This design was run with modified .lib files in place of the original ASAP7 PDK's. Gate delays, capacitances and power were changed (see the excerpt below), so these are not the results of the original ASAP7. The PDK's .lef, .gds and wire RC files are unchanged.

**src/rtl/fetch_queue.sv**
```systemverilog
// fetch_queue: instruction fetch stage between the PC register and decode.
// Issues one instruction-memory read at a time for the current PC, buffers
// returned words with their addresses in an in-order FIFO, and presents the
// head entry to decode through a valid/deq handshake.
// Optional feature macro: FETCH_BYPASS_EN (forwards a response straight to
// decode when the FIFO is empty).
module fetch_queue #(
  parameter int unsigned DEPTH = 4,
  parameter int unsigned AW    = 32
) (
  input  logic          clk,
  input  logic          rst,
  input  logic [AW-1:0] iaddr,
  input  logic          flush,
  input  logic          imem_gnt,
  input  logic          imem_rvalid,
  input  logic [AW-1:0] imem_rdata,
  input  logic          deq,
  output logic          imem_req,
  output logic [AW-1:0] imem_addr,
  output logic          pc_adv,
  output logic          inst_valid,
  output logic [AW-1:0] inst,
  output logic [AW-1:0] inst_addr,
  output logic          full
);

  localparam int unsigned PW = $clog2(DEPTH);
  localparam int unsigned CW = PW + 1;

  typedef enum logic [1:0] {
    IDLE = 2'd0,
    REQ  = 2'd1,
    WAIT = 2'd2,
    DROP = 2'd3
  } state_t;

  // One buffered instruction: fetch address plus the returned word.
  typedef struct packed {
    logic [AW-1:0] addr;
    logic [AW-1:0] data;
  } entry_t;

  state_t        state;
  state_t        state_nxt;
  logic          load_addr;

  entry_t        mem [DEPTH];
  entry_t        head_c;
  logic [PW-1:0] rd_ptr;
  logic [PW-1:0] wr_ptr;
  logic [CW-1:0] count;
  logic [CW-1:0] count_nxt;

  logic          fifo_empty_c;
  logic          rsp_ok_c;
  logic          push_c;
  logic          pop_c;

  assign fifo_empty_c = (count == '0);
  assign head_c       = mem[rd_ptr];

  // A response is usable only when it answers a live (non-flushed) read.
  assign rsp_ok_c = (state == WAIT) && imem_rvalid && !flush;

`ifdef FETCH_BYPASS_EN
  logic byp_c;
  // Forward straight to decode when nothing older is queued.
  assign byp_c  = rsp_ok_c && fifo_empty_c;
  assign push_c = rsp_ok_c && !(byp_c && deq);
`else
  assign push_c = rsp_ok_c;
`endif

  // Pops only a real entry; flush takes precedence over a same-cycle deq.
  assign pop_c = deq && !fifo_empty_c && !flush;

  // Occupancy after this edge, used both by the FIFO and the WAIT exit.
  always_comb begin
    count_nxt = count;
    if (flush) begin
      count_nxt = '0;
    end else begin
      count_nxt = count + CW'(push_c) - CW'(pop_c);
    end
  end

  // The outstanding read reserves a slot, so WAIT counts toward full.
  assign full = ((count + CW'(state == WAIT)) == CW'(DEPTH));

  // FSM state register.
  always_ff @(posedge clk or posedge rst) begin
    if (rst) begin
      state <= IDLE;
    end else begin
      state <= state_nxt;
    end
  end

  // FSM next-state and request/advance outputs.
  always_comb begin
    state_nxt = state;
    imem_req  = 1'b0;
    pc_adv    = 1'b0;
    load_addr = 1'b0;
    case (state)
      IDLE: begin
        if (!full && !flush) begin
          state_nxt = REQ;
          load_addr = 1'b1;
        end
      end
      REQ: begin
        imem_req = 1'b1;
        if (flush) begin
          // A granted read must still be drained; an ungranted one is dropped.
          state_nxt = imem_gnt ? DROP : IDLE;
        end else if (imem_gnt) begin
          state_nxt = WAIT;
          pc_adv    = 1'b1;
        end
      end
      WAIT: begin
        if (imem_rvalid) begin
          if (flush) begin
            state_nxt = IDLE;
          end else if (count_nxt != CW'(DEPTH)) begin
            state_nxt = REQ;
            load_addr = 1'b1;
          end else begin
            state_nxt = IDLE;
          end
        end else if (flush) begin
          state_nxt = DROP;
        end
      end
      DROP: begin
        if (imem_rvalid) begin
          state_nxt = IDLE;
        end
      end
      default: begin
        state_nxt = IDLE;
      end
    endcase
  end

  // Request address is captured only on entry to REQ and held until grant.
  always_ff @(posedge clk or posedge rst) begin
    if (rst) begin
      imem_addr <= '0;
    end else if (load_addr) begin
      imem_addr <= iaddr;
    end
  end

  // FIFO pointers and occupancy.
  always_ff @(posedge clk or posedge rst) begin
    if (rst) begin
      rd_ptr <= '0;
      wr_ptr <= '0;
      count  <= '0;
    end else if (flush) begin
      rd_ptr <= '0;
      wr_ptr <= '0;
      count  <= '0;
    end else begin
      if (push_c) begin
        wr_ptr <= wr_ptr + PW'(1);
      end
      if (pop_c) begin
        rd_ptr <= rd_ptr + PW'(1);
      end
      count <= count_nxt;
    end
  end

  // FIFO storage; contents are only observed through a valid head.
  always_ff @(posedge clk) begin
    if (push_c) begin
      mem[wr_ptr] <= '{addr: imem_addr, data: imem_rdata};
    end
  end

  // Head presentation to decode; fields read as zero while empty.
  always_comb begin
    inst_valid = !fifo_empty_c;
    inst       = '0;
    inst_addr  = '0;
    if (!fifo_empty_c) begin
      inst      = head_c.data;
      inst_addr = head_c.addr;
    end
`ifdef FETCH_BYPASS_EN
    else if (byp_c) begin
      inst_valid = 1'b1;
      inst       = imem_rdata;
      inst_addr  = imem_addr;
    end
`endif
  end

endmodule

```
**config.mk**
```make
export PLATFORM = asap7
export DESIGN_NAME = fetch_queue
export DESIGN_NICKNAME = d
export VERILOG_FILES = /design/src/rtl/fetch_queue.sv
export SDC_FILE = /design/constraint.sdc
export NUM_CORES = 1
export LEC_CHECK = 0
export ABC_AREA = 0
export CORE_MARGIN = 1.5
export CORE_UTILIZATION = 55
export CORNER = TC
export CTS_BUF_LIST = BUFx16f_ASAP7_75t_R
export CTS_CLUSTER_DIAMETER = 5
export DETAILED_ROUTE_END_ITERATION = 6
export DONT_BUFFER_PORTS = 1
export HOLD_SLACK_MARGIN = 2.0
export PLACE_DENSITY = 0.73
export SETUP_SLACK_MARGIN = 10.0
export SYNTH_ARGS = -nofsm -noshare
export SYNTH_HDL_FRONTEND = slang
export SYNTH_SLANG_ARGS = --single-unit
export TC_NLDM_LIB_FILES = /design/modified/asap7sc7p5t_AO_RVT_TT_nldm_211120.lib /design/modified/asap7sc7p5t_INVBUF_RVT_TT_nldm_220122.lib /design/modified/asap7sc7p5t_OA_RVT_TT_nldm_211120.lib /design/modified/asap7sc7p5t_SIMPLE_RVT_TT_nldm_211120.lib /design/modified/asap7sc7p5t_SEQ_RVT_TT_nldm_220123.lib
```
**constraint.sdc**
```tcl
# times in ps, capacitances in fF
create_clock -name clk -period 971 [get_ports clk]
set_input_delay 145.65 -clock clk [delete_from_list [all_inputs] [get_ports clk]]
set_output_delay 145.65 -clock clk [all_outputs]
set_load 0.5 [all_outputs]
```
**asap7_excerpts/config.mk**
```make
# Excerpt of asap7/config.mk
# The design's config.mk overrides what is set with ?=.
export DONT_USE_CELLS          = *x1p*_ASAP7* *xp*_ASAP7*
export DONT_USE_CELLS          += SDF* ICG*
export IO_PLACER_H             ?= M4
export IO_PLACER_V             ?= M5
export MIN_ROUTING_LAYER       ?= M2
export MIN_CLK_ROUTING_LAYER   ?= M4
export MAX_ROUTING_LAYER       ?= M7
```
**asap7_excerpts/tech.lef**
```lef
# Excerpt of asap7/lef/asap7_tech_1x_201209.lef
LAYER M1
  TYPE ROUTING ;
  DIRECTION VERTICAL ;
  PITCH 0.036 ;
  WIDTH 0.018 ;
END M1
LAYER M2
  TYPE ROUTING ;
  DIRECTION HORIZONTAL ;
  WIDTH 0.018 ;
  PITCH 0.045 0.036 ;
END M2
LAYER M3
  TYPE ROUTING ;
  DIRECTION VERTICAL ;
  PITCH 0.036 ;
  WIDTH 0.018 ;
END M3
LAYER M4
  TYPE ROUTING ;
  DIRECTION HORIZONTAL ;
  PITCH 0.048 ;
  WIDTH 0.024 ;
END M4
LAYER M5
  TYPE ROUTING ;
  DIRECTION VERTICAL ;
  PITCH 0.048 ;
  WIDTH 0.024 ;
END M5
LAYER M6
  TYPE ROUTING ;
  DIRECTION HORIZONTAL ;
  PITCH 0.064 ;
  WIDTH 0.032 ;
END M6
LAYER M7
  TYPE ROUTING ;
  DIRECTION VERTICAL ;
  PITCH 0.064 ;
  WIDTH 0.032 ;
  TYPE ROUTING ;
  DIRECTION VERTICAL ;
END M7
# Excerpt of asap7/lef/asap7sc7p5t_28_R_1x_220121a.lef
SITE asap7sc7p5t
  CLASS CORE ;
  SIZE 0.054 BY 0.270 ;
END asap7sc7p5t
```
**asap7_excerpts/setRC.tcl**
```tcl
# Excerpt of asap7/setRC.tcl
# Resistance in kohm and capacitance in fF, per um of wire. Final timing uses extracted values instead.
set_layer_rc -layer M2 -resistance 4.62311E-02 -capacitance 1.84542E-01
set_layer_rc -layer M3 -resistance 3.63251E-02 -capacitance 1.53955E-01
set_layer_rc -layer M4 -resistance 2.03083E-02 -capacitance 1.89434E-01
set_layer_rc -layer M5 -resistance 1.93005E-02 -capacitance 1.71593E-01
set_layer_rc -layer M6 -resistance 1.18619E-02 -capacitance 1.76146E-01
set_layer_rc -layer M7 -resistance 1.25311E-02 -capacitance 1.47030E-01
set_wire_rc -signal -resistance 3.23151E-02 -capacitance 1.73323E-01
set_wire_rc -clock -resistance 5.13971E-02 -capacitance 1.44549E-01
```
**asap7_excerpts/modified/cells.lib**
```liberty
/* Modified .lib (not the original ASAP7 values) */
/* An excerpt, not the whole library; the values are the modified ones that the flow read. It holds,
   for a selection of cell families, the type with the most instances after synthesis (run 1). Some
   cells of the worst setup path after layout (run 1) are included. Delay tables are given for some
   arcs of that path, cut to the rows and columns near its slews and loads. Of an arc's conditions,
   only those that set its delay on the path are kept. The other tables are samples, cut to their
   first index points. All files have the units and conditions of the first. Everything else is left
   out. */
/* /design/modified/asap7sc7p5t_AO_RVT_TT_nldm_211120.lib (modified) */
library (asap7sc7p5t_AO_RVT_TT_nldm_211120) {
  delay_model : table_lookup;
  capacitive_load_unit (1,ff);
  leakage_power_unit : "1pW";
  time_unit : "1ps";
  voltage_unit : "1V";
  input_threshold_pct_fall : 50;
  input_threshold_pct_rise : 50;
  nom_voltage : 0.7;
  output_threshold_pct_fall : 50;
  output_threshold_pct_rise : 50;
  slew_lower_threshold_pct_fall : 10;
  slew_lower_threshold_pct_rise : 10;
  slew_upper_threshold_pct_fall : 90;
  slew_upper_threshold_pct_rise : 90;
  lu_table_template (delay_template_7x7_x1) {
    variable_1 : input_net_transition;
    variable_2 : total_output_net_capacitance;
  }
  cell (AO21x1_ASAP7_75t_R) {
    area : 0.08748;
    leakage_power () {
      value : 89.7864;
    }
    pin (Y) {
      direction : output;
      function : "(A1 * A2) + (B)";
      timing () {
        related_pin : "A2";
        timing_sense : positive_unate;
        timing_type : combinational;
        cell_rise (delay_template_7x7_x1) {
          index_1 ("20, 40, 80, 160");
          index_2 ("0.72, 1.44");
          values ( \
            "39.475, 45.5806", \
            "46.9354, 53.2021", \
            "57.2651, 63.6226", \
            "70.7948, 77.368" \
          );
        }
      }
    }
    pin (A1) {
      direction : input;
      capacitance : 0.567145;
      rise_capacitance : 0.567145;
      fall_capacitance : 0.558429;
    }
    pin (A2) {
      direction : input;
      capacitance : 0.58142;
      rise_capacitance : 0.58142;
      fall_capacitance : 0.581002;
    }
    pin (B) {
      direction : input;
      capacitance : 0.582152;
      rise_capacitance : 0.5758;
      fall_capacitance : 0.582152;
    }
  }
}
/* /design/modified/asap7sc7p5t_INVBUF_RVT_TT_nldm_220122.lib (modified) */
library (asap7sc7p5t_INVBUF_RVT_TT_nldm_211120) {
  lu_table_template (delay_template_7x7_x1) {
    variable_1 : input_net_transition;
    variable_2 : total_output_net_capacitance;
  }
  cell (BUFx2_ASAP7_75t_R) {
    area : 0.0729;
    leakage_power () {
      value : 85.9484;
    }
    pin (Y) {
      direction : output;
      function : "A";
    }
    pin (A) {
      direction : input;
      capacitance : 0.635792;
      rise_capacitance : 0.635792;
      fall_capacitance : 0.635734;
    }
  }
  cell (BUFx6f_ASAP7_75t_R) {
    area : 0.1458;
    pin (Y) {
      direction : output;
      function : "A";
      timing () {
        related_pin : "A";
        timing_sense : positive_unate;
        timing_type : combinational;
        cell_rise (delay_template_7x7_x1) {
          index_1 ("80, 160");
          index_2 ("5.76, 11.52, 23.04");
          values ( \
            "45.0174, 50.7754, 61.3215", \
            "57.1584, 63.2095, 73.7908" \
          );
        }
      }
    }
    pin (A) {
      direction : input;
      capacitance : 1.43142;
      rise_capacitance : 1.43001;
      fall_capacitance : 1.43142;
    }
  }
  cell (INVx1_ASAP7_75t_R) {
    area : 0.04374;
    leakage_power () {
      value : 34.788;
    }
    pin (Y) {
      direction : output;
      function : "!A";
    }
    pin (A) {
      direction : input;
      capacitance : 0.632327;
      rise_capacitance : 0.632327;
      fall_capacitance : 0.63204;
    }
  }
  cell (INVx2_ASAP7_75t_R) {
    area : 0.05832;
    pin (Y) {
      direction : output;
      function : "!A";
      timing () {
        related_pin : "A";
        timing_sense : negative_unate;
        timing_type : combinational;
        cell_rise (delay_template_7x7_x1) {
          index_1 ("80, 160");
          index_2 ("2.88, 5.76, 11.52");
          values ( \
            "37.3224, 52.1974, 73.8005", \
            "50.67, 71.6003, 101.492" \
          );
        }
      }
    }
    pin (A) {
      direction : input;
      capacitance : 1.21667;
      rise_capacitance : 1.21667;
      fall_capacitance : 1.21544;
    }
  }
}
/* /design/modified/asap7sc7p5t_OA_RVT_TT_nldm_211120.lib (modified) */
library (asap7sc7p5t_OA_RVT_TT_nldm_211120) {
  lu_table_template (delay_template_7x7_x1) {
    variable_1 : input_net_transition;
    variable_2 : total_output_net_capacitance;
  }
  power_lut_template (power_template_7x7_x1) {
    variable_1 : input_transition_time;
    variable_2 : total_output_net_capacitance;
  }
  cell (OA21x2_ASAP7_75t_R) {
    area : 0.10206;
    leakage_power () {
      value : 99.5803;
    }
    pin (Y) {
      direction : output;
      function : "(A1 * B) + (A2 * B)";
      internal_power () {
        related_pin : "B";
        when : "(!A1 * A2)";
        rise_power (power_template_7x7_x1) {
          index_1 ("5, 10, 20");
          index_2 ("1.44, 2.88, 5.76");
          values ( \
            "0.104696, 0.109755, 0.114888", \
            "0.102464, 0.10737, 0.112635", \
            "0.0999412, 0.102213, 0.10793" \
          );
        }
      }
    }
    pin (A1) {
      direction : input;
      capacitance : 0.626793;
      rise_capacitance : 0.618274;
      fall_capacitance : 0.626793;
    }
    pin (A2) {
      direction : input;
      capacitance : 0.660927;
      rise_capacitance : 0.659834;
      fall_capacitance : 0.660927;
    }
    pin (B) {
      direction : input;
      capacitance : 0.647099;
      rise_capacitance : 0.647099;
      fall_capacitance : 0.638575;
    }
  }
  cell (OAI21x1_ASAP7_75t_R) {
    area : 0.11664;
    pin (Y) {
      direction : output;
      function : "(!A1 * !A2) + (!B)";
      timing () {
        related_pin : "A2";
        timing_sense : negative_unate;
        timing_type : combinational;
        cell_rise (delay_template_7x7_x1) {
          index_1 ("80, 160");
          index_2 ("2.88, 5.76, 11.52");
          values ( \
            "42.9831, 59.4164, 87.8403", \
            "56.2576, 76.4274, 110.616" \
          );
        }
      }
    }
    pin (A1) {
      direction : input;
      capacitance : 1.25701;
      rise_capacitance : 1.25701;
      fall_capacitance : 1.23967;
    }
    pin (A2) {
      direction : input;
      capacitance : 1.07632;
      rise_capacitance : 1.07632;
      fall_capacitance : 1.07624;
    }
    pin (B) {
      direction : input;
      capacitance : 1.41328;
      rise_capacitance : 1.41086;
      fall_capacitance : 1.41328;
    }
  }
}
/* /design/modified/asap7sc7p5t_SIMPLE_RVT_TT_nldm_211120.lib (modified) */
library (asap7sc7p5t_SIMPLE_RVT_TT_nldm_211120) {
  lu_table_template (delay_template_7x7_x1) {
    variable_1 : input_net_transition;
    variable_2 : total_output_net_capacitance;
  }
  power_lut_template (power_template_7x7_x1) {
    variable_1 : input_transition_time;
    variable_2 : total_output_net_capacitance;
  }
  cell (AND2x2_ASAP7_75t_R) {
    area : 0.08748;
    leakage_power () {
      value : 79.3866;
    }
    pin (Y) {
      direction : output;
      function : "(A * B)";
      timing () {
        related_pin : "B";
        timing_sense : positive_unate;
        timing_type : combinational;
        cell_fall (delay_template_7x7_x1) {
          index_1 ("40, 80, 160, 320");
          index_2 ("1.44, 2.88, 5.76");
          values ( \
            "53.3404, 58.8741, 68.0314", \
            "69.0817, 74.977, 84.6629", \
            "91.179, 97.7701, 108.168", \
            "121.989, 129.583, 141.067" \
          );
        }
      }
    }
    pin (A) {
      direction : input;
      capacitance : 0.65249;
      rise_capacitance : 0.65249;
      fall_capacitance : 0.634639;
    }
    pin (B) {
      direction : input;
      capacitance : 0.710535;
      rise_capacitance : 0.710134;
      fall_capacitance : 0.710535;
    }
  }
  cell (FAx1_ASAP7_75t_R) {
    area : 0.20412;
    leakage_power () {
      value : 150.654;
    }
    pin (CON) {
      direction : output;
      function : "(!A * !B) + (!A * !CI) + (!B * !CI)";
    }
    pin (SN) {
      direction : output;
      function : "(A * B * !CI) + (A * !B * CI) + (!A * B * CI) + (!A * !B * !CI)";
      timing () {
        related_pin : "B";
        timing_sense : non_unate;
        timing_type : combinational;
        cell_fall (delay_template_7x7_x1) {
          index_1 ("10, 20, 40");
          index_2 ("1.44, 2.88");
          values ( \
            "66.4869, 101.105", \
            "70.5329, 105.036", \
            "78.2249, 112.748" \
          );
        }
      }
    }
    pin (A) {
      direction : input;
      capacitance : 2.22889;
      rise_capacitance : 2.22441;
      fall_capacitance : 2.22889;
    }
    pin (B) {
      direction : input;
      capacitance : 2.43599;
      rise_capacitance : 2.43495;
      fall_capacitance : 2.43599;
    }
    pin (CI) {
      direction : input;
      capacitance : 1.82324;
      rise_capacitance : 1.82061;
      fall_capacitance : 1.82324;
    }
  }
  cell (NAND2x1_ASAP7_75t_R) {
    area : 0.08748;
    leakage_power () {
      value : 63.8648;
    }
    pin (Y) {
      direction : output;
      function : "(!A) + (!B)";
      timing () {
        related_pin : "A";
        timing_sense : negative_unate;
        timing_type : combinational;
        cell_rise (delay_template_7x7_x1) {
          index_1 ("5, 10");
          index_2 ("0.72, 1.44");
          values ( \
            "10.9997, 14.1418", \
            "12.818, 16.0632" \
          );
        }
      }
      internal_power () {
        related_pin : "B";
        rise_power (power_template_7x7_x1) {
          index_1 ("5, 10, 20");
          index_2 ("0.72, 1.44");
          values ( \
            "0.120215, 0.124997", \
            "0.115486, 0.119232", \
            "0.110807, 0.113658" \
          );
        }
      }
    }
    pin (A) {
      direction : input;
      capacitance : 1.41596;
      rise_capacitance : 1.41596;
      fall_capacitance : 1.36418;
    }
    pin (B) {
      direction : input;
      capacitance : 1.41617;
      rise_capacitance : 1.41405;
      fall_capacitance : 1.41617;
    }
  }
  cell (NOR2x1_ASAP7_75t_R) {
    area : 0.08748;
    leakage_power () {
      value : 41.0314;
    }
    pin (Y) {
      direction : output;
      function : "(!A * !B)";
      timing () {
        related_pin : "B";
        timing_sense : negative_unate;
        timing_type : combinational;
        cell_rise (delay_template_7x7_x1) {
          index_1 ("20, 40");
          index_2 ("1.44, 2.88");
          values ( \
            "18.3572, 25.0827", \
            "23.6801, 32.3183" \
          );
        }
      }
    }
    pin (A) {
      direction : input;
      capacitance : 1.17159;
      rise_capacitance : 1.12758;
      fall_capacitance : 1.17159;
    }
    pin (B) {
      direction : input;
      capacitance : 1.1901;
      rise_capacitance : 1.1901;
      fall_capacitance : 1.18721;
    }
  }
  cell (OR2x2_ASAP7_75t_R) {
    area : 0.08748;
    pin (Y) {
      direction : output;
      function : "(A) + (B)";
      timing () {
        related_pin : "B";
        timing_sense : positive_unate;
        timing_type : combinational;
        cell_fall (delay_template_7x7_x1) {
          index_1 ("5, 10, 20");
          index_2 ("1.44, 2.88, 5.76");
          values ( \
            "37.0665, 42.6736, 51.9179", \
            "39.2809, 44.8617, 54.1435", \
            "44.5344, 50.1161, 59.4058" \
          );
        }
      }
    }
    pin (A) {
      direction : input;
      capacitance : 0.526986;
      rise_capacitance : 0.515276;
      fall_capacitance : 0.526986;
    }
    pin (B) {
      direction : input;
      capacitance : 0.541595;
      rise_capacitance : 0.541595;
      fall_capacitance : 0.540341;
    }
  }
  cell (OR3x1_ASAP7_75t_R) {
    area : 0.08748;
    leakage_power () {
      value : 42.4782;
    }
    pin (Y) {
      direction : output;
      function : "(A) + (B) + (C)";
    }
    pin (A) {
      direction : input;
      capacitance : 0.615169;
      rise_capacitance : 0.615169;
      fall_capacitance : 0.612988;
    }
    pin (B) {
      direction : input;
      capacitance : 0.575184;
      rise_capacitance : 0.563413;
      fall_capacitance : 0.575184;
    }
    pin (C) {
      direction : input;
      capacitance : 0.575482;
      rise_capacitance : 0.562612;
      fall_capacitance : 0.575482;
    }
  }
  cell (TIEHIx1_ASAP7_75t_R) {
    area : 0.04374;
    leakage_power () {
      value : 0.499795;
    }
    pin (H) {
      direction : output;
      function : "1";
    }
  }
  cell (XNOR2x2_ASAP7_75t_R) {
    area : 0.16038;
    leakage_power () {
      value : 118.269;
    }
    pin (Y) {
      direction : output;
      function : "(A * B) + (!A * !B)";
      timing () {
        related_pin : "B";
        timing_sense : negative_unate;
        timing_type : combinational;
        when : "!A";
        cell_fall (delay_template_7x7_x1) {
          index_1 ("40, 80, 160");
          index_2 ("1.44, 2.88");
          values ( \
            "51.4374, 55.8782", \
            "58.3051, 62.7139", \
            "67.9553, 72.3805" \
          );
        }
      }
    }
    pin (A) {
      direction : input;
      capacitance : 1.16719;
      rise_capacitance : 1.16207;
      fall_capacitance : 1.16719;
    }
    pin (B) {
      direction : input;
      capacitance : 1.12842;
      rise_capacitance : 1.12842;
      fall_capacitance : 1.00292;
    }
  }
}
/* /design/modified/asap7sc7p5t_SEQ_RVT_TT_nldm_220123.lib (modified) */
library (asap7sc7p5t_SEQ_RVT_TT_nldm_220123) {
  lu_table_template (delay_template_7x7) {
    variable_1 : input_net_transition;
    variable_2 : total_output_net_capacitance;
  }
  power_lut_template (passive_power_template_7x1) {
    variable_1 : input_transition_time;
  }
  cell (DFFASRHQNx1_ASAP7_75t_R) {
    area : 0.37908;
    pin (QN) {
      direction : output;
      function : "IQN";
      timing () {
        related_pin : "CLK";
        timing_sense : non_unate;
        timing_type : rising_edge;
        cell_fall (delay_template_7x7) {
          index_1 ("10, 20");
          index_2 ("2.88, 5.76, 11.52");
          values ( \
            "103.418, 123.562, 155.991", \
            "108.459, 128.607, 161.038" \
          );
        }
      }
    }
    pin (CLK) {
      direction : input;
      capacitance : 0.481415;
      rise_capacitance : 0.481415;
      fall_capacitance : 0.47954;
    }
    pin (D) {
      direction : input;
      capacitance : 0.584146;
      rise_capacitance : 0.584146;
      fall_capacitance : 0.581105;
    }
    pin (RESETN) {
      direction : input;
      capacitance : 0.769382;
      rise_capacitance : 0.769382;
      fall_capacitance : 0.766817;
    }
    pin (SETN) {
      direction : input;
      capacitance : 1.12263;
      rise_capacitance : 1.12033;
      fall_capacitance : 1.12263;
    }
    ff (IQN,IQNN) {
      clear : "!SETN";
      clocked_on : "CLK";
      next_state : "!D";
      preset : "!RESETN";
    }
  }
  cell (DFFHQNx1_ASAP7_75t_R) {
    area : 0.2916;
    leakage_power () {
      value : 130.95;
    }
    pin (QN) {
      direction : output;
      function : "IQN";
    }
    pin (CLK) {
      direction : input;
      capacitance : 0.493725;
      rise_capacitance : 0.493446;
      fall_capacitance : 0.493725;
      internal_power () {
        when : "(!D * !QN)";
        fall_power (passive_power_template_7x1) {
          index_1 ("5, 10, 20");
          values ( \
            "0.338564, 0.336539, 0.333059" \
          );
        }
      }
    }
    pin (D) {
      direction : input;
      capacitance : 0.581175;
      rise_capacitance : 0.581175;
      fall_capacitance : 0.577934;
    }
    ff (IQN,IQNN) {
      clocked_on : "CLK";
      next_state : "!D";
    }
  }
}
```
(results with the modified .lib)
# [Cells and area after synthesis (run 1), for the excerpt's cell types]
[synth_cell_usage] cell="NAND2x1" count=291 area_um2=25.457
[synth_cell_usage] cell="DFFHQNx1" count=256 area_um2=74.650
[synth_cell_usage] cell="OA21x2" count=230 area_um2=23.474
[synth_cell_usage] cell="INVx1" count=170 area_um2=7.436
[synth_cell_usage] cell="AO21x1" count=134 area_um2=11.722
[synth_cell_usage] cell="BUFx2" count=82 area_um2=5.978
[synth_cell_usage] cell="NOR2x1" count=68 area_um2=5.949
[synth_cell_usage] cell="DFFASRHQNx1" count=41 area_um2=15.542
[synth_cell_usage] cell="AND2x2" count=35 area_um2=3.062
[synth_cell_usage] cell="OR3x1" count=7 area_um2=0.612
[synth_cell_usage] cell="XNOR2x2" count=4 area_um2=0.642
[synth_cell_usage] cell="INVx2" count=4 area_um2=0.233
[synth_cell_usage] cell="BUFx6f" count=3 area_um2=0.437
[synth_cell_usage] cell="OAI21x1" count=2 area_um2=0.233
[synth_cell_usage] cell="OR2x2" count=2 area_um2=0.175
[synth_cell_usage] cell="FAx1" count=1 area_um2=0.204
[synth_cell_usage] cell="TIEHIx1" count=1 area_um2=0.044
[synth_cell_usage] cell="other types (13)" count=217 area_um2=24.961
[synth_cell_usage] cell="all cells" count=1548 area_um2=200.810

# [Cell delays on the worst setup path of the routed design (run 1)]
# Extracted parasitics: loads include the wires, and delays are computed at the effective capacitance, not at the whole load.
[layout_launch] kind="flip-flop to flip-flop" launch_clock_arrival_ps=108.6
[layout_arcs] cell="DFFASRHQNx1" arc="CLK -> QN" edge_in_out="rise -> fall" input_wire_delay_ps=0.0 input_slew_ps=13.9 fanout=6 output_load_fF=5.68 cell_delay_ps=124.8 out_arrival_ps=233.4
[layout_arcs] cell="INVx2" arc="A -> Y" edge_in_out="fall -> rise" input_wire_delay_ps=0.3 input_slew_ps=85.8 fanout=7 output_load_fF=5.81 cell_delay_ps=53.5 out_arrival_ps=287.3
[layout_arcs] cell="AND3x1" arc="B -> Y" edge_in_out="rise -> rise" input_wire_delay_ps=0.6 input_slew_ps=63.5 fanout=6 output_load_fF=5.47 cell_delay_ps=94.8 out_arrival_ps=382.7
[layout_arcs] cell="XNOR2x2" arc="B -> Y" edge_in_out="rise -> fall" input_wire_delay_ps=0.6 input_slew_ps=96.6 fanout=2 output_load_fF=1.37 cell_delay_ps=60.0 out_arrival_ps=443.4
[layout_arcs] cell="OR2x2" arc="B -> Y" edge_in_out="fall -> fall" input_wire_delay_ps=0.1 input_slew_ps=15.6 fanout=2 output_load_fF=1.91 cell_delay_ps=44.0 out_arrival_ps=487.4
[layout_arcs] cell="NOR2x1" arc="B -> Y" edge_in_out="fall -> rise" input_wire_delay_ps=0.2 input_slew_ps=23.9 fanout=1 output_load_fF=2.63 cell_delay_ps=25.2 out_arrival_ps=512.8
[layout_arcs] cell="FAx1" arc="B -> SN" edge_in_out="rise -> fall" input_wire_delay_ps=0.2 input_slew_ps=34.6 fanout=2 output_load_fF=2.31 cell_delay_ps=96.6 out_arrival_ps=609.6
[layout_arcs] cell="AND2x2" arc="B -> Y" edge_in_out="fall -> fall" input_wire_delay_ps=0.2 input_slew_ps=94.7 fanout=2 output_load_fF=2.21 cell_delay_ps=76.2 out_arrival_ps=686.0
[layout_arcs] cell="AND5x2" arc="B -> Y" edge_in_out="fall -> fall" input_wire_delay_ps=0.3 input_slew_ps=26.8 fanout=18 output_load_fF=16.67 cell_delay_ps=92.8 out_arrival_ps=779.1
[layout_arcs] cell="OAI21x1" arc="A2 -> Y" edge_in_out="fall -> rise" input_wire_delay_ps=10.8 input_slew_ps=121.7 fanout=9 output_load_fF=7.50 cell_delay_ps=77.5 out_arrival_ps=867.4
[layout_arcs] cell="BUFx6f" arc="A -> Y" edge_in_out="rise -> rise" input_wire_delay_ps=0.4 input_slew_ps=107.6 fanout=24 output_load_fF=19.39 cell_delay_ps=56.3 out_arrival_ps=924.1
[layout_arcs] cell="AO21x1" arc="A2 -> Y" edge_in_out="rise -> rise" input_wire_delay_ps=14.2 input_slew_ps=66.3 fanout=1 output_load_fF=0.87 cell_delay_ps=55.0 out_arrival_ps=993.3
[layout_capture] arrival_ps=993.4 required_time_ps=1045.3 slack_ps=51.9

(results with the modified .lib)
==> out/results.txt, run 1 <==
Starting Density: 55.7%
Largest net degree at the start of global routing: 70
RSZ-0062 raised after global routing: no
DRC errors left: 0
H-tree levels: 2
Area Overhead vs Synth: 7.73%
CP Buf/Inv Count: 2
Worst path cell trace: INVx2 > AND3x1 > XNOR2x2 > OR2x2 > NOR2x1 > FAx1 > AND2x2 > AND5x2 > OAI21x1 > BUFx6f > AO21x1
Worst R2R Setup Slack: 52 ps
Diodes inserted: 0
Post-route core utilization: 60.0%
Worst-skew pair later-pin latency: 109 ps
Post-route insts no fill: 1704
Tightest Pin Transition: 285 ps
Seq/Total Area, Yosys: 44.9%
TritonCTS clock tree: built
Vias: 12800
Synth unique cells: 30
Core area: 360 sq um
Max Clock Freq: 1090 MHz
DR iter-0 viols: 240
Clock root cell: BUFx16f
Final Hold Vio Count: 0
# fillers: 1800
Port Buf Inserts: 0
Worst EP arrival: 993 ps
TNS Setup: 0 ps
CP top delay family: simple AND/OR/NAND/NOR gates
Total GRT Usage: 9.39%
Hold wc startpoint: flush
CP Capture Type: flop
Outcome: completed
Num CTS Buffers: 40
Yosys reg bits: 297
Routed WL: 3830 um
Global-route wire length before repair: 5950 um
CP peak stage delay: 125 ps
PD cells: 6410 nW/um^2
RR Startpoint: state[1]$_DFFE_PP0P_
Overflow after GRT: 0
Routed vias/inst: 7.51
Synth area leader: DFFHQNx1
Worst hold slack: 28.3 ps
Die Y: 22.1 um
Synth warn: 1
Final nets: 1603
Maxcap violations: 0
Max transition margin: 10.9%
Routed WL per cell: 2.25 um
Worst hold path class: primary input to flop
Top post-synthesis cells by area: DFFHQNx1 (37%), NAND2x1 (13%), OA21x2 (12%)
Post-Syn Instances: 1548
Leak Pwr: 118 nW
Req. time, crit path: 1045 ps
Final period util: 94.7%
Num Clock Sinks: 297
Cell area after synthesis: 201 sq um
Clk pin slew, worst setup/hold paths: 14 ps
Die width: 22.1 um
Worst Setup Path Type: flop to flop
Layout cell share with drive strength beyond 1: 34.3%
Min Clock Period, post-route: 919 ps
Type of origin of the critical path: flop
RePlAce Congestion: 0.535
Post CTS Setup Buffer Count: 0
Mean Syn Cell Area: 0.130 sq um
Final count of pins violating max slew: 0
Post-cts sizing count: 0
Hpwl dp: 2420 um
Drt pass-1 iters: 4
# setup viols final: 0
Max Root-Sink Buffers: 3
Placed insts: 1630
Top cell type's share of synthesized area: 37.2%
Vias in the first global route: 11500
Ports: 170
VDD IR max: 2.70 mV
Cts hold-fix bufs: 0
Slowest CP cell: DFFASRHQNx1
Std cell rows: 70
Critical path startpoint: state[1]$_DFFE_PP0P_
Routed Antenna Nets: 0
CP max FO: 24
Die Area: 489 sq um
Final Skew: 11.9 ps
layer usage:
metal	track usage (%)	wire length, um	up-vias
M7	0	0	-
M6	0	0	0
M5	3.41	187	2
M4	4.42	480	151
M3	17.6	1720	695
M2	20.9	1440	6913
M1	-	-	5031
cell families after synthesis:
family | after synthesis | synth area share (%)
XOR/XNOR | 5 | 0.399
AO/OA/AOI/OAI | 528 | 27.1
AND/OR/NAND/NOR | 422 | 18.6
other | 1 | 0.0218
buffers and inverters | 294 | 8.95
adder cells (fa/ha/maj) | 1 | 0.102
flip-flops | 297 | 44.9
power by group:
part	switching [mW]	internal, mW
sequential	0.0867	0.319
clock	0.205	0.247
combinational	0.305	0.225
flip-flops by register name (all words and copies together), names as in the netlist:
name       cells
mem          256
imem_addr     32
count          3
rd_ptr         2
state          2
wr_ptr         2
final timing paths:
kind | endpoint | depth (start not counted)
min reg2reg | mem[3][36]$_DFFE_PP_ | 2
min in group asynchronous | imem_addr[11]$_DFFE_PP0P_ | 2
max | imem_addr[29]$_DFFE_PP0P_ | 11
max in group asynchronous | rd_ptr[1]$_DFFE_PP0P_ | 2
min | wr_ptr[1]$_DFFE_PP0P_ | 1
max reg2reg | imem_addr[29]$_DFFE_PP0P_ | 11
synth_stat cells (all sizes together):
master,instances
OR3,7
OA21,230
OR2,2
OAI21,2
DFFASRHQN,41
INV,174
OA211,161
TIEHI,1
AND5,2
AND3,10
AND2,35
AND4,3
AO22,1
XNOR2,4
OR4,4
XOR2,1
DFFHQN,256
FA,1
NAND2,291
AO21,134
BUF,120
NOR2,68
layout by cell type, fill, tap and decap left out, drive strengths merged:
cell type,count
AND2,35
AND3,10
AND4,3
AND5,2
AO21,134
AO22,1
BUF,63
CKINVDC,5
DFFASRHQN,41
DFFHQN,256
FA,1
INV,202
NAND2,291
NOR2,68
OA21,230
OA211,161
OAI21,2
OR2,2
OR3,7
OR4,4
TIEHI,41
XNOR2,4
XOR2,1
worst register-to-register path, stage by stage, from the launching register on:
cell and delay [ps]:
DFFASRHQNx1 125, INVx2 54, AND3x1 95, XNOR2x2 61, OR2x2 44, NOR2x1 25
FAx1 97, AND2x2 76, AND5x2 93, OAI21x1 88, BUFx6f 57, AO21x1 69
area by class of cell:
cell class,count,area [sq um],area share (%)
Clock buffer,41,13.2,6.08
Clock inverter,33,3.98,1.84
Inverter,174,7.73,3.57
Multi-Input combinational cell,956,92.6,42.8
Sequential cell,297,90.2,41.7
Tap cell,140,4.08,1.89
Tie cell,41,1.79,0.829
Timing Repair Buffer,22,2.80,1.29
metrics by stage:
stage	power, mW	setup slack [ps]	cell area, sq um
detailed placement	0.947	73.4	199
finish	1.39	51.9	216
global route	1.45	24.5	216
global placement	0.940	96.1	199
CTS	1.40	67.3	216
floorplan	0.882	202	203
No activity file was read; power rests on OpenSTA's default activity.
==> run 2, diff against run 1 <==
==> constraint.sdc (replaced) <==
# times in ps, capacitances in fF
create_clock -name clk -period 910 [get_ports clk]
set_input_delay 136.5 -clock clk [delete_from_list [all_inputs] [get_ports clk]]
set_output_delay 136.5 -clock clk [all_outputs]
set_load 0.5 [all_outputs]
(results with the modified .lib)
==> run 2 against run 1 <==
Register-to-register slack better by 14 ps. Critical endpoint is now imem_addr[8]$_DFFE_PP0P_. Power increased by 4.7%. Final cell count decreased by 0.29%. Critical path type unchanged. Via count up 1.1%. First-iteration DRC count up 23%. Die area did not move. Sequential cell count unchanged.
==> out/results.txt, run 2 (synthesis results as in run 1) <==
Maxcap violations: 0 (unchanged)
Commonest non-fill, non-tap cell in the layout: NAND2x1 (unchanged)
Worst hold slack: 15.1 ps (was 28.3 ps)
RSZ-0062 raised after global routing: no (unchanged)
Post CTS Setup Buffer Count: 0 (unchanged)
Final count of pins violating max slew: 0 (unchanged)
Core area: 360 sq um (unchanged)
Final period util: 92.8% (was 94.7%)
Clk pin slew, worst setup/hold paths: 16 ps (was 14 ps)
# setup viols final: 0 (unchanged)
Std cell rows: 70 (unchanged)
Max Root-Sink Buffers: 3 (unchanged)
Hpwl dp: 2400 um (was 2420 um)
Post-route core utilization: 59.7% (was 60.0%)
Clk pwr share: 31.0% (was 32.5%)
Post-route insts no fill: 1699 (was 1704)
Outcome: completed (unchanged)
Die width: 22.1 um (unchanged)
Max Clock Freq: 1180 MHz (was 1090 MHz)
Type of origin of the critical path: flop (unchanged)
Sequential cell fraction of total power: 29.8% (was 29.2%)
DRC errors left: 0 (unchanged)
Sequential cell area: 90.2 sq um (unchanged)
DR iter-0 viols: 296 (was 240)
Diodes inserted: 0 (unchanged)
H-tree levels: 2 (unchanged)
CP Capture Type: flop (unchanged)
Leak Pwr: 116 nW (was 118 nW)
Largest net degree at the start of global routing: 121 (was 70)
VDD IR max: 2.11 mV (was 2.70 mV)
TritonCTS clock tree: built (unchanged)
Port Buf Inserts: 0 (unchanged)
Final Hold Vio Count: 0 (unchanged)
# fillers: 1814 (was 1800)
Final Skew: 11.9 ps (about the same)
Comb pwr share: 39.2% (was 38.2%)
DR WL M4: 479 um (was 480 um)
Starting Density: 55.7% (unchanged)
Num CTS Buffers: 37 (was 40)
Vias in the first global route: 11100 (was 11500)
Switching pwr: 0.633 mW (was 0.597 mW)
Total GRT Usage: 9.49% (was 9.39%)
Clock root cell: BUFx16f (unchanged)
Layout cell share with drive strength beyond 1: 34.1% (was 34.3%)
Internal power: 0.820 mW (was 0.790 mW)
TNS Setup: 0 ps (unchanged)
Worst hold path class: primary input to flop (unchanged)
RePlAce Congestion: 0.535 (about the same)
Drt pass-1 iters: 4 (unchanged)
Cts hold-fix bufs: 0 (unchanged)
Wl on M2: 1500 um (was 1440 um)
Routed Antenna Nets: 0 (unchanged)
Worst-skew pair later-pin latency: 109 ps (about the same)
Sw frac: 43.5% (was 43.0%)
Overflow after GRT: 0 (unchanged)
Top Registers: mem x256, imem_addr x32, count x3 (unchanged)
Area Overhead vs Synth: 7.06% (was 7.73%)
Most frequent cells in the layout: NAND2x1 (291), DFFHQNx1 (256), OA21x2 (230) (unchanged)
Worst setup margin: 65.8 ps (was 51.9 ps)
Global-route wire length before repair: 5960 um (was 5950 um)
Largest Register: mem (unchanged)
Post-cts sizing count: 0 (unchanged)
CP max FO: 29 (was 24)
Multi-input logic area: 92.6 sq um (unchanged)
Routed vias/inst: 7.61 (was 7.51)
Final nets: 1601 (was 1603)
Num Clock Sinks: 297 (unchanged)
Req. time, crit path: 981 ps (was 1045 ps)
Ports: 170 (unchanged)
Vias: 12900 (was 12800)
Worst Setup Path Type: flop to flop (unchanged)
Placed insts: 1631 (was 1630)
Max reg flops: 256 (unchanged)
Routed WL: 3900 um (was 3830 um)
Tightest Pin Transition: 294 ps (was 285 ps)
Routed WL per cell: 2.29 um (was 2.25 um)
DP Worst Slack: 78.5 ps (was 73.4 ps)
Min Clock Period, post-route: 844 ps (was 919 ps)
DR WL M3: 1720 um (about the same)
Die Area: 489 sq um (unchanged)
Max transition margin: 8.16% (was 10.9%)
Worst EP arrival: 916 ps (was 993 ps)
Die Y: 22.1 um (unchanged)
PD cells: 6760 nW/um^2 (was 6410 nW/um^2)
[run 2: changes by cell type in the layout (fill, tap and decap cells not counted), moves of 2 or more]
cell / previous run / this run
INVx4: 6 / 4
INVx2: 14 / 12
BUFx6f: 15 / 7
BUFx3: 7 / 15
CKINVDCx14: 0 / 2
INVx3: 5 / 7
BUFx16f: 41 / 37
[run 2: final timing paths]
| path | start | to | cells after the start | slack [ps] |
|---|---|---|---|---|
| worst max-delay path | state[1]$_DFFE_PP0P_ | imem_addr[8]$_DFFE_PP0P_ | 11 | 66 |
| worst min-delay path | flush | count[1]$_DFF_PP0_ | 1 | 15 |
| worst max register to register | state[1]$_DFFE_PP0P_ | imem_addr[8]$_DFFE_PP0P_ | 11 | 66 |
| worst min register to register | imem_addr[1]$_DFFE_PP0P_ | mem[1][33]$_DFFE_PP_ | 2 | 96 |
| max in group asynchronous | rst | wr_ptr[1]$_DFFE_PP0P_ | 2 | 804 |
| min in group asynchronous | rst | imem_addr[7]$_DFFE_PP0P_ | 2 | 42 |
[run 2: cell type report]
type | count | share of cell area (%)
Inverter | 174 | 3.59
Sequential cell | 297 | 42.0
Clock inverter | 31 | 1.83
Tap cell | 140 | 1.90
Tie cell | 41 | 0.834
Clock buffer | 37 | 5.52
Multi-Input combinational cell | 956 | 43.1
Timing Repair Buffer | 23 | 1.29
[run 2: critical path: stages, from the launching register on]
cell	delay, ps
DFFASRHQNx1	98
INVx2	41
AND3x1	94
XNOR2x2	61
OR2x2	44
NOR2x1	25
FAx1	92
AND2x2	74
AND5x2	73
OAI21x1	47
BUFx3	84
AO21x1	62
[run 2: stage by stage]
step / power (mW) / instance area, sq um
after detailed placement: 1.01 / 199
after CTS: 1.46 / 215
final: 1.45 / 215
after global placement: 1.01 / 199
after global routing: 1.52 / 215
after floorplan: 0.941 / 203
[run 2: routing by layer]
layer,track usage [%],up-vias,share of wire (%)
M5,3.52,0,5.2
M6,0,0,0
M7,0,-,0
M1,-,5024,-
M4,4.07,164,12
M2,22.0,7007,38
M3,17.3,740,44
[run 2: power by group through the flow]
stage	clock network, mW	logic, mW	registers, mW
after floorplan	0	0.508	0.432
after global placement	0	0.567	0.439
after detailed placement	0	0.573	0.440
after CTS	0.454	0.576	0.434
after global routing	0.470	0.607	0.439
final	0.451	0.569	0.433
